File: src/rtl/mem_req_scheduler.sv
// Shares one main_mem request port between icache and dcache, tracks one outstanding read per cache.
// Optional: define MEM_SCHED_RR_EN for round-robin tie-breaking instead of dcache priority with starvation override.
module mem_req_scheduler #(
   parameter int ADDR_W       = 29,
   parameter int DATA_W       = 64,
   parameter int STARVE_LIMIT = 3
) (
   input  logic              clk,
   input  logic              rst_aH,
   input  logic              icache_req_valid,
   input  logic [ADDR_W-1:0] icache_req_block_addr,
   output logic              icache_req_ready,
   output logic              icache_resp_valid,
   output logic [DATA_W-1:0] icache_resp_block_data,
   input  logic              dcache_req_valid,
   input  logic              dcache_req_type,
   input  logic [ADDR_W-1:0] dcache_req_block_addr,
   input  logic [DATA_W-1:0] dcache_req_block_data,
   output logic              dcache_req_ready,
   output logic              dcache_resp_valid,
   output logic [DATA_W-1:0] dcache_resp_block_data,
   output logic              mem_req_valid,
   output logic              mem_req_cache_type,
   output logic              mem_req_type,
   output logic [ADDR_W-1:0] mem_req_block_addr,
   output logic [DATA_W-1:0] mem_req_block_data,
   input  logic              mem_resp_valid,
   input  logic              mem_resp_cache_type,
   input  logic [DATA_W-1:0] mem_resp_block_data,
   output logic              protocol_err
);

   logic              ibusy_q, ibusy_d;
   logic              dbusy_q, dbusy_d;
   logic              perr_q, perr_d;
   logic              mreq_valid_q, mreq_valid_d;
   logic              mreq_ctype_q, mreq_ctype_d;
   logic              mreq_type_q, mreq_type_d;
   logic [ADDR_W-1:0] mreq_addr_q, mreq_addr_d;
   logic [DATA_W-1:0] mreq_data_q, mreq_data_d;

   logic elig_i, elig_d;
   logic gnt_i, gnt_d;
   logic fire_i, fire_d;
   logic rsp_i, rsp_d;
   logic tie_to_icache;

`ifdef MEM_SCHED_RR_EN
   // 1 = dcache won the most recent grant, so icache takes the next tie
   logic last_dc_q, last_dc_d;
   assign tie_to_icache = last_dc_q;
`else
   localparam logic [3:0] SLIM = 4'(STARVE_LIMIT);
   logic [3:0] scnt_q, scnt_d;
   assign tie_to_icache = (scnt_q == SLIM);
`endif

   always_comb begin
      elig_i = icache_req_valid && !ibusy_q;
      elig_d = dcache_req_valid && !dbusy_q;
      gnt_i  = elig_i && (!elig_d || tie_to_icache);
      gnt_d  = elig_d && !gnt_i;
   end

   assign icache_req_ready = gnt_i;
   assign dcache_req_ready = gnt_d;
   assign fire_i = icache_req_valid && icache_req_ready;
   assign fire_d = dcache_req_valid && dcache_req_ready;

   assign rsp_i = mem_resp_valid && !mem_resp_cache_type;
   assign rsp_d = mem_resp_valid &&  mem_resp_cache_type;

   assign icache_resp_valid      = rsp_i && ibusy_q;
   assign dcache_resp_valid      = rsp_d && dbusy_q;
   assign icache_resp_block_data = mem_resp_block_data;
   assign dcache_resp_block_data = mem_resp_block_data;

   always_comb begin
      mreq_valid_d = 1'b0;
      mreq_ctype_d = mreq_ctype_q;
      mreq_type_d  = mreq_type_q;
      mreq_addr_d  = mreq_addr_q;
      mreq_data_d  = mreq_data_q;
      if (fire_i) begin
         mreq_valid_d = 1'b1;
         mreq_ctype_d = 1'b0;
         mreq_type_d  = 1'b0;
         mreq_addr_d  = icache_req_block_addr;
         mreq_data_d  = '0;
      end else if (fire_d) begin
         mreq_valid_d = 1'b1;
         mreq_ctype_d = 1'b1;
         mreq_type_d  = dcache_req_type;
         mreq_addr_d  = dcache_req_block_addr;
         mreq_data_d  = dcache_req_block_data;
      end
   end

   // A cache can only fire while idle, so set and clear never collide on one flag
   always_comb begin
      ibusy_d = fire_i || (ibusy_q && !rsp_i);
      dbusy_d = (fire_d && !dcache_req_type) || (dbusy_q && !rsp_d);
      perr_d  = perr_q || (rsp_i && !ibusy_q) || (rsp_d && !dbusy_q);
   end

`ifdef MEM_SCHED_RR_EN
   always_comb begin
      last_dc_d = last_dc_q;
      if (fire_i) begin
         last_dc_d = 1'b0;
      end else if (fire_d) begin
         last_dc_d = 1'b1;
      end
   end
`else
   always_comb begin
      scnt_d = scnt_q;
      if (fire_i) begin
         scnt_d = 4'd0;
      end else if (elig_i && gnt_d && (scnt_q < SLIM)) begin
         scnt_d = scnt_q + 4'd1;
      end
   end
`endif

   always_ff @(posedge clk or posedge rst_aH) begin
      if (rst_aH) begin
         ibusy_q      <= 1'b0;
         dbusy_q      <= 1'b0;
         perr_q       <= 1'b0;
         mreq_valid_q <= 1'b0;
         mreq_ctype_q <= 1'b0;
         mreq_type_q  <= 1'b0;
         mreq_addr_q  <= '0;
         mreq_data_q  <= '0;
`ifdef MEM_SCHED_RR_EN
         last_dc_q    <= 1'b1;
`else
         scnt_q       <= 4'd0;
`endif
      end else begin
         ibusy_q      <= ibusy_d;
         dbusy_q      <= dbusy_d;
         perr_q       <= perr_d;
         mreq_valid_q <= mreq_valid_d;
         mreq_ctype_q <= mreq_ctype_d;
         mreq_type_q  <= mreq_type_d;
         mreq_addr_q  <= mreq_addr_d;
         mreq_data_q  <= mreq_data_d;
`ifdef MEM_SCHED_RR_EN
         last_dc_q    <= last_dc_d;
`else
         scnt_q       <= scnt_d;
`endif
      end
   end

   assign mem_req_valid      = mreq_valid_q;
   assign mem_req_cache_type = mreq_ctype_q;
   assign mem_req_type       = mreq_type_q;
   assign mem_req_block_addr = mreq_addr_q;
   assign mem_req_block_data = mreq_data_q;
   assign protocol_err       = perr_q;

endmodule

File: config.mk
export PLATFORM = asap7
export DESIGN_NAME = mem_req_scheduler
export DESIGN_NICKNAME = d
export VERILOG_FILES = /design/src/rtl/mem_req_scheduler.sv
export SDC_FILE = /design/constraint.sdc
export NUM_CORES = 1
export LEC_CHECK = 0
export CAP_MARGIN = 0
export CORE_MARGIN = 1.2
export CORE_UTILIZATION = 50
export CORNER = TC
export CTS_CLUSTER_DIAMETER = 10
export DETAILED_ROUTE_END_ITERATION = 6
export DONT_BUFFER_PORTS = 1
export PLACE_DENSITY = 0.67
export SLEW_MARGIN = 25
export SYNTH_ARGS = -nofsm -noshare
export SYNTH_HDL_FRONTEND = slang
export SYNTH_SLANG_ARGS = --single-unit
File: constraint.sdc
# times in ps, capacitances in fF
create_clock -name clk -period 920 [get_ports clk]
set_input_delay 230 -clock clk [delete_from_list [all_inputs] [get_ports clk]]
set_output_delay 230 -clock clk [all_outputs]
set_load 10 [all_outputs]
==> flow_metrics.tcl, run 1 <==
set metrics [dict create \
    pin_count 422 \
    cts_root_buffer "BUFx4" \
    final.setup.tns_ps 0 \
    cp-startpoint "dcache_req_valid" \
    status "completed" \
    die_y_um 15.1 \
    synthAdderAreaFrac_pct 0 \
    finalHoldViolCount 0 \
    yosys.area.top_type "DFFASRHQNx1" \
    netlist.area_leader.share_pct 48.1 \
    ys_warn_count 1 \
    drv_slew 0 \
    post_cts_resized 0 \
    hold_start "mem_req_block_data[41]" \
    avgViaCountPerCell 7.38 \
    peakVddDrop_mv 1.64 \
    gp_congestion 0.567 \
    cpMaxStageDelayCell "AOI211x1" \
    htree_levels 3 \
    drt-initial-drc-count 190 \
    postCtsSetupBuffers 0 \
    worstMarginPinSlew_ps 174 \
    drive_gt1_share_pct 6.35 \
    yosys_register_bits 103 \
    dr.pass1.iters 5 \
    synthTopCellsByCount "BUFx2 (135), DFFASRHQNx1 (103), INVx1 (103)" \
    max_freq_mhz 1720 \
    drt_wl_total_um 1620 \
    rsz0062_at_grt "false" \
    cts_sinks 103 \
    rr_startpoint "dbusy_q" \
    synth_cell_type_count 24 \
    synth-simple-area-share_pct 11.6 \
    synth_area_leaders "DFFASRHQNx1 (48%), BUFx2 (12%), OAI22x1 (12%)" \
    cts-buffers-inserted 9 \
    clock_path_buffers 2 \
    syn2layout_area_growth_pct -2.03 \
    drcViolationCount 0 \
    first_global_vias 4317 \
    hold_class "register to register" \
    arrival_ps 351 \
    start_kind "input port" \
    fillCellCount 782 \
    power_density_mw_per_mm2 7760 \
    overflow 0 \
    synth_compound_area_share_pct 19.1 \
    required_ps 690 \
    clk_latency_ps 66 \
    synth_area_um2 81.2 \
    setup_viol 0 \
    cts.clk_slew.worst_paths_ps 26 \
    setup_slack_ps 339 \
    cpLargestDelayFamily "compound AO/OA/AOI/OAI gates" \
    max_cap_violations 0 \
    synthCells 583 \
    leakagePower_nw 41.8 \
    ant_nets 0 \
    synth_flop_cell "DFFASRHQNx1" \
    fin_crit_sh_pct 63.2 \
    async_reset_ff_share_pct 100 \
    crit_fanout 4 \
    synth_comb_area_leader "buffers and inverters" \
    relSlewSlack_pct 45.5 \
    postSynthAreaPerCell_um2 0.139 \
    cp_cell_sequence "OA211x2 -> AOI211x1" \
    period_needed_ps 581 \
    skew_ps 4.92 \
    grt_pass1_wl_um 2410 \
    initial_core_util_pct 51.5 \
    port_buffers 0 \
    final_nets 739 \
    die_w_um 15.1 \
    max_stage_delay_ps 81 \
    synth_xor_area_share_pct 0 \
    track_usage_pct 8.27 \
    dr_total_vias 4745 \
    dp_hpwl_um 1210 \
    synth.most_common_cell "BUFx2" \
    worstPathBufferInverterCount 0 \
    cts_hold_buf 0 \
    avgRoutedWirePerCell_um 2.52 \
    cts_tree "built" \
    crit_type "input port to output port" \
    placementRows 46 \
    worstSetupEndpointType "output port" \
    place_ws_ps 337 \
    diodes 0 \
    core_area_um2 158 \
    grt_max_degree 100 \
    ys_seq_area_share_pct 48.1 \
    die_area_um2 229 \
]
final cells by class:
type	instances	area [um2]	share of cell area, %
clock buffer	14	1.62	2.03
clock inverter	2	0.146	0.183
inverter	103	4.53	5.70
multi-input combinational	216	24.9	31.3
sequential	103	39.0	49.1
tap	92	2.68	3.37
tie	103	4.51	5.66
timing repair buffer	10	2.10	2.64
metrics by stage:
step                      power (mW)  hold WS (ps)  utilization [%]  cell area [um2]  std cells
final                          0.617          55.3             50.5             79.6        643
after CTS                      0.615          55.9             49.5             78.0        639
after global routing           0.636          56.4             50.5             79.6        643
after detailed placement       0.543          56.8             48.4             76.3        623
after floorplan                0.572          55.2                -             85.7        685
after global placement         0.540          56.5             48.4             76.3        623
where the power goes:
group          switching [mW]  internal [mW]
Clock                  0.0415         0.0325
Combinational           0.261         0.0578
Sequential             0.0385          0.186
layer usage:
layer | wire, um | vias up | track usage (%)
M4 | 251 | 202 | 4.78
M1 | - | 1555 | -
M5 | 156 | 100 | 4.55
M2 | 525 | 2472 | 17.4
M3 | 642 | 416 | 13.4
M7 | 0 | - | 0
M6 | 43 | 0 | 2.30
sequential cells by signal, summed over array words and instances, names as in the netlist:
signal,cells
mem_req_valid,1
mem_req_cache_type,1
mem_req_block_data,64
scnt_q,4
mem_req_block_addr,29
protocol_err,1
dbusy_q,1
mem_req_type,1
ibusy_q,1
logic make-up after synthesis:
group / Yosys count
other cells: 1
compound gates: 109
buf+inv: 263
flops: 103
simple gates: 107
cell usage in the layout (no fill, tap or decap), types with 2 or more instances in the layout:
master       count
NOR2x1          31
BUFx24           2
OAI22x1         65
BUFx3            5
AOI21x1          4
AND3x1           2
INVx3            3
AO21x1           6
AND2x2           3
BUFx2            2
INVx1          102
TIEHIx1        103
AO221x1         28
BUFx8            2
BUFx4            9
DFFASRHQNx1    103
BUFx16f          2
NAND2x1         69
final timing paths:
kind,depth (start not counted),slack (ps),endpoint
worst max-delay path,2,339,icache_req_ready
worst min-delay path,1,55,mem_req_block_data[41]
worst max register to register,4,525,mem_req_block_addr[25]
worst min register to register,1,55,mem_req_block_data[41]
max in group asynchronous,2,609,mem_req_block_data[46]
min in group asynchronous,1,167,mem_req_block_data[24]
Note: power is estimated with default switching activity, not from simulation.
==> run 2, diff against run 1 <==
--- a/config.mk
+++ b/config.mk
@@ -12,7 +12,7 @@
 export CTS_CLUSTER_DIAMETER = 10
 export DETAILED_ROUTE_END_ITERATION = 6
 export DONT_BUFFER_PORTS = 1
-export PLACE_DENSITY = 0.67
+export PLACE_DENSITY = 0.69
 export SLEW_MARGIN = 25
 export SYNTH_ARGS = -nofsm -noshare
 export SYNTH_HDL_FRONTEND = slang
==> constraint.sdc (replaced) <==
# times in ps, capacitances in fF
create_clock -name clk -period 525 [get_ports clk]
set_input_delay 131.25 -clock clk [delete_from_list [all_inputs] [get_ports clk]]
set_output_delay 131.25 -clock clk [all_outputs]
set_load 10 [all_outputs]
==> run 2 against run 1 <==
  * Worst setup slack lost 240 ps
  * Design area is 1.5% lower
  * First-iteration DRC count up 7.9%
  * Via count decreased by 1.4%
  * Clock skew increased by 0.40 ps
  * Die area is the same
  * Critical path type is now register to output port
==> flow_metrics.tcl, run 2 (same netlist as run 1, synthesis figures left out) <==
set metrics [dict create \
    fillCellCount 759 \
    post_cts_resized 0 \
    cts_tree "built" \
    cts_root_buffer "BUFx4" \
    sw_frac_of_total_pct 55.8 \
    htree_levels 3 \
    grt_pass1_wl_um 2440 \
    hold_start "mem_req_block_data[53]" \
    cts.clk_slew.worst_paths_ps 29 \
    diodes 0 \
    peakVddDrop_mv 2.40 \
    setup.worst_path.end "icache_req_ready" \
    drv_slew 0 \
    placementRows 46 \
    period_needed_ps 429 \
    drcViolationCount 0 \
    required_ps 394 \
    rr_endpoint "mem_req_block_addr[20]" \
    drt-initial-drc-count 205 \
    cts-buffers-inserted 9 \
    die_area_um2 229 \
    cts_hold_buf 0 \
    first_global_vias 4436 \
    setup_slack_ps 96.3 \
    overflow 0 \
    status "completed" \
    grt_max_degree 85 \
    clk_latency_ps 66 \
    relSlewSlack_pct 35.2 \
    avgRoutedWirePerCell_um 2.51 \
    final_nets 736 \
    max_freq_mhz 2330 \
    crit_type "register to output port" \
    die_y_um 15.1 \
    setup_viol 0 \
    comb_power_share_pct 51.4 \
    ff_latch_area_um2 39.0 \
    finalHoldViolCount 0 \
    rr_startpoint "dbusy_q" \
    dr.pass1.iters 4 \
    clock_path_buffers 2 \
    worstMarginPinSlew_ps 207 \
    reg2reg_depth 4 \
    worstSetupEndpointType "output port" \
    pin_count 422 \
    rsz0062_at_grt "false" \
    final.setup.tns_ps 0 \
    avgViaCountPerCell 7.32 \
    die_w_um 15.1 \
    hold_class "register to register" \
    p_int_uw 472 \
    port_buffers 0 \
    largest_register_ffs 64 \
    cp-startpoint "dbusy_q" \
    skew_ps 5.32 \
    final_cell_mix "DFFASRHQNx1 (103), TIEHIx1 (103), INVx1 (102)" \
    cts_sinks 103 \
    reg2reg_slack_ps 119 \
    fin_crit_sh_pct 81.7 \
    postPlaceCellArea_um2 76.7 \
    power_density_mw_per_mm2 13600 \
    ant_nets 0 \
    initial_core_util_pct 51.5 \
    gp_congestion 0.569 \
    place_ws_ps 117 \
    seq_power_share_pct 36.9 \
    crit_fanout 7 \
    postCtsSetupBuffers 0 \
    design_area_um2 78.4 \
    arrival_ps 297 \
    dr_total_vias 4678 \
    dp_hpwl_um 1230 \
    multiInputGateArea_um2 24.9 \
    switchingPower_uw 595 \
    max_cap_violations 0 \
    drt_wl_total_um 1600 \
    finalPower_mw 1.07 \
    drive_gt1_share_pct 5.67 \
    start_kind "register" \
    track_usage_pct 8.32 \
    leakagePower_nw 39.6 \
    core_area_um2 158 \
    syn2layout_area_growth_pct -3.52 \
    pwr-share-clk_pct 11.7 \
]
## run 2: cell types whose count changed in the layout (fill, tap and decap cells not counted), sizes merged
cell  previous run  this run
BUF             24        20
## run 2: per-layer routing
metal / track usage (%) / wire [um]
M7: 0 / 0
M6: 1.97 / 38
M5: 4.37 / 159
M4: 6.19 / 277
M3: 13.4 / 623
M2: 16.8 / 507
## run 2: stage by stage
step / util (%) / cells / hold WS, ps
floorplan: - / 685 / 55.2
global placement: 48.7 / 624 / 56.4
detailed placement: 48.7 / 624 / 57.0
CTS: 49.7 / 639 / 55.8
global route: 49.7 / 639 / 57.0
finish: 49.7 / 639 / 55.3
## run 2: worst max-delay path, cell delays in order (launching register included)
cell and delay [ps]:
DFFASRHQNx1 87, OA211x2 56, AOI211x1 85
## run 2: worst min-delay path by stage
stage                                  end  slack, ps  depth (start not counted)
floorplan            mem_req_block_data[0]         55                          1
global placement     mem_req_block_data[9]         56                          1
detailed placement  mem_req_block_data[34]         57                          1
CTS                 mem_req_block_data[34]         56                          1
global route        mem_req_block_data[12]         57                          1
finish              mem_req_block_data[53]         55                          1
## run 2: power groups by stage
stage	clock network, mW	logic, mW	registers, mW
after floorplan	0	0.611	0.392
after global placement	0	0.546	0.400
after detailed placement	0	0.550	0.400
after CTS	0.127	0.550	0.394
after global routing	0.134	0.565	0.400
final	0.125	0.548	0.394
## run 2: layout make-up
type	count	area share (%)
well taps	92	3.42
flip-flops and latches	103	49.8
multi-input cells	216	31.8
repair buffers	7	1.30
tie cells	103	5.75
clock buffers	13	1.88
clock inverters	2	0.205
inverters	103	5.79
==> run 3, diff against run 2 <==
--- a/config.mk
+++ b/config.mk
@@ -5,6 +5,7 @@
 export SDC_FILE = /design/constraint.sdc
 export NUM_CORES = 1
 export LEC_CHECK = 0
+export ABC_AREA = 1
 export CAP_MARGIN = 0
 export CORE_MARGIN = 1.2
 export CORE_UTILIZATION = 50
@@ -12,7 +13,7 @@
 export CTS_CLUSTER_DIAMETER = 10
 export DETAILED_ROUTE_END_ITERATION = 6
 export DONT_BUFFER_PORTS = 1
-export PLACE_DENSITY = 0.69
+export PLACE_DENSITY = 0.67
 export SLEW_MARGIN = 25
 export SYNTH_ARGS = -nofsm -noshare
 export SYNTH_HDL_FRONTEND = slang
==> constraint.sdc (replaced) <==
# times in ps, capacitances in fF
create_clock -name clk -period 440 [get_ports clk]
set_input_delay 110 -clock clk [delete_from_list [all_inputs] [get_ports clk]]
set_output_delay 110 -clock clk [all_outputs]
set_load 10 [all_outputs]
==> run 3 against run 2 <==
  * Global-route usage is 0.70 points higher
  * Flip-flop and latch count unchanged
  * Combinational power grew 84%
  * Clock power grew 31%
  * Synthesized area rose by 0.68%
  * Critical path type unchanged
==> flow_metrics.tcl, run 3 <==
set metrics [dict create \
    postSynthAreaPerCell_um2 0.128 \
    fillCellCount 817 \
    async_reset_ff_share_pct 100 \
    cts_tree "built" \
    reg2reg_depth 6 \
    final.setup.tns_ps 0 \
    grt_max_degree 72 \
    dr.pass1.iters 3 \
    final_cells 701 \
    port_buffers 0 \
    ys_warn_count 1 \
    crit_type "register to output port" \
    drcViolationCount 0 \
    dp_hpwl_um 1320 \
    ant_nets 0 \
    multiInputGateArea_um2 26.4 \
    ys_seq_area_share_pct 47.8 \
    grt_use_m3_pct 14.1 \
    place_ws_ps 101 \
    cts_root_buffer "BUFx4" \
    period_needed_ps 384 \
    setup.worst_path.end "dcache_req_ready" \
    postCtsSetupBuffers 0 \
    max_freq_mhz 2610 \
    m2_length_um 565 \
    initial_core_util_pct 51.7 \
    cts_sinks 103 \
    required_ps 330 \
    grt_pass1_wl_um 2620 \
    crit_fanout 4 \
    rsz0062_at_grt "false" \
    yosys_register_bits 103 \
    finalHoldViolCount 0 \
    largest_register_ffs 64 \
    gp_congestion 0.574 \
    cts.clk_slew.worst_paths_ps 31 \
    cp-startpoint "dbusy_q" \
    fin_util_pct 51.3 \
    overflow 0 \
    synthTopCellsByCount "BUFx2 (150), INVx1 (106), DFFASRHQNx1 (103)" \
    avgViaCountPerCell 7.03 \
    first_global_vias 4649 \
    yosys.area.top_type "DFFASRHQNx1" \
    placementRows 46 \
    post_cts_resized 0 \
    setup_slack_ps 56.2 \
    syn2layout_area_growth_pct -0.696 \
    core_area_um2 158 \
    diodes 0 \
    pin_count 422 \
    synthCells 637 \
    synth_flop_cell "DFFASRHQNx1" \
    drt_wl_total_um 1740 \
    dr_wl_m4_um 305 \
    die_y_um 15.2 \
    dr_total_vias 4928 \
    status "completed" \
    worstMarginPinSlew_ps 158 \
    synth.most_common_cell "BUFx2" \
    fin_hold_ws_ps 29.4 \
    max_cap_violations 0 \
    final_cell_mix "INVx1 (104), DFFASRHQNx1 (103), TIEHIx1 (103)" \
    dr_wl_m3_um 654 \
    peakVddDrop_mv 3.87 \
    drv_slew 0 \
    drt-initial-drc-count 105 \
    rr_endpoint "mem_req_block_addr[26]" \
    reg2reg_slack_ps 116 \
    synth_area_um2 81.8 \
    avgRoutedWirePerCell_um 2.48 \
    track_usage_pct 9.02 \
    dpl.cell_count 684 \
    htree_levels 3 \
    use_m4_pct 5.74 \
    start_kind "register" \
    rr_startpoint "dbusy_q" \
    die_area_um2 231 \
    worstSetupEndpointType "output port" \
    synth_area_leaders "DFFASRHQNx1 (48%), BUFx2 (13%), NOR2x1 (11%)" \
    cts-buffers-inserted 9 \
    skew_ps 4.92 \
    power_density_mw_per_mm2 21200 \
    drive_gt1_share_pct 6.08 \
    final_nets 797 \
    cts_hold_buf 0 \
    top_usage_layer "M2" \
    netlist.area_leader.share_pct 47.8 \
    fin_crit_sh_pct 87.2 \
    hold_class "input port to register" \
    clk_latency_ps 66 \
    m2_usage_pct 19.3 \
    clock_path_buffers 2 \
    relSlewSlack_pct 50.7 \
    arrival_ps 274 \
    setup_viol 0 \
    synth_cell_type_count 17 \
    leakagePower_nw 43.5 \
    final_common_cell "INVx1" \
    ff_latch_area_um2 39.0 \
    die_w_um 15.2 \
]
[run 3: changes by cell type in the layout (fill, tap and decap cells not counted), moves of 4 or more]
cell     previous run  this run
AOI21x1             4        59
BUFx3               2         6
NOR2x1             31       100
OAI21x1             0        32
NAND2x1            69         1
AO221x1            28         0
AO21x1              6        68
OAI22x1            65         1
[run 3: cells by family after synthesis]
logic type | count (synthesis) | synth area share [%]
other | 1 | 0.0535
DFF | 103 | 47.8
and+or+nand+nor | 107 | 11.6
buffers and inverters | 264 | 19.9
AOI/OAI and AO/OA | 162 | 20.7
[run 3: how the worst min path moves through the flow]
| stage | startpoint | endpoint | slack, ps | cells after the start |
|---|---|---|---|---|
| after floorplan | scnt_q[2] | scnt_q[2] | 56 | 1 |
| after global placement | scnt_q[2] | scnt_q[2] | 58 | 1 |
| after detailed placement | scnt_q[2] | scnt_q[2] | 60 | 1 |
| after CTS | dcache_req_type | dbusy_q | 26 | 1 |
| after global routing | dcache_req_type | dbusy_q | 23 | 1 |
| final | dcache_req_type | dbusy_q | 29 | 1 |
[run 3: critical path, stage by stage, from the launching register on]
cell         delay [ps]
DFFASRHQNx1          85
NAND2x2              35
AOI21x1              24
OAI21x1              26
INVx2                32
[run 3: through the flow]
step	total power [mW]	cell area, um2
finish	1.72	81.2
CTS	1.72	80.8
global route	1.78	81.2
floorplan	1.59	86.2
detailed placement	1.56	78.5
global placement	1.56	78.5
[run 3: final cells by class]
| class | count | share of cell area, % |
|---|---|---|
| clock buffer | 11 | 1.63 |
| clock inverter | 5 | 1.13 |
| inverter | 107 | 5.84 |
| multi-input combinational | 269 | 32.6 |
| sequential | 103 | 48.1 |
| tap | 92 | 3.30 |
| tie | 103 | 5.55 |
| timing repair buffer | 11 | 1.90 |
[run 3: power breakdown]
part | internal [mW] | switching [mW] | leakage [nW]
clock | 0.0639 | 0.100 | 2.37
sequential | 0.469 | 0.0842 | 17.9
combinational | 0.190 | 0.815 | 23.2
[run 3: metal layers]
| metal | vias up | share of wire [%] |
|---|---|---|
| M1 | 1645 | - |
| M2 | 2557 | 32 |
| M3 | 408 | 38 |
| M4 | 224 | 18 |
| M5 | 88 | 11 |
| M6 | 6 | 1.7 |
| M7 | - | 0 |
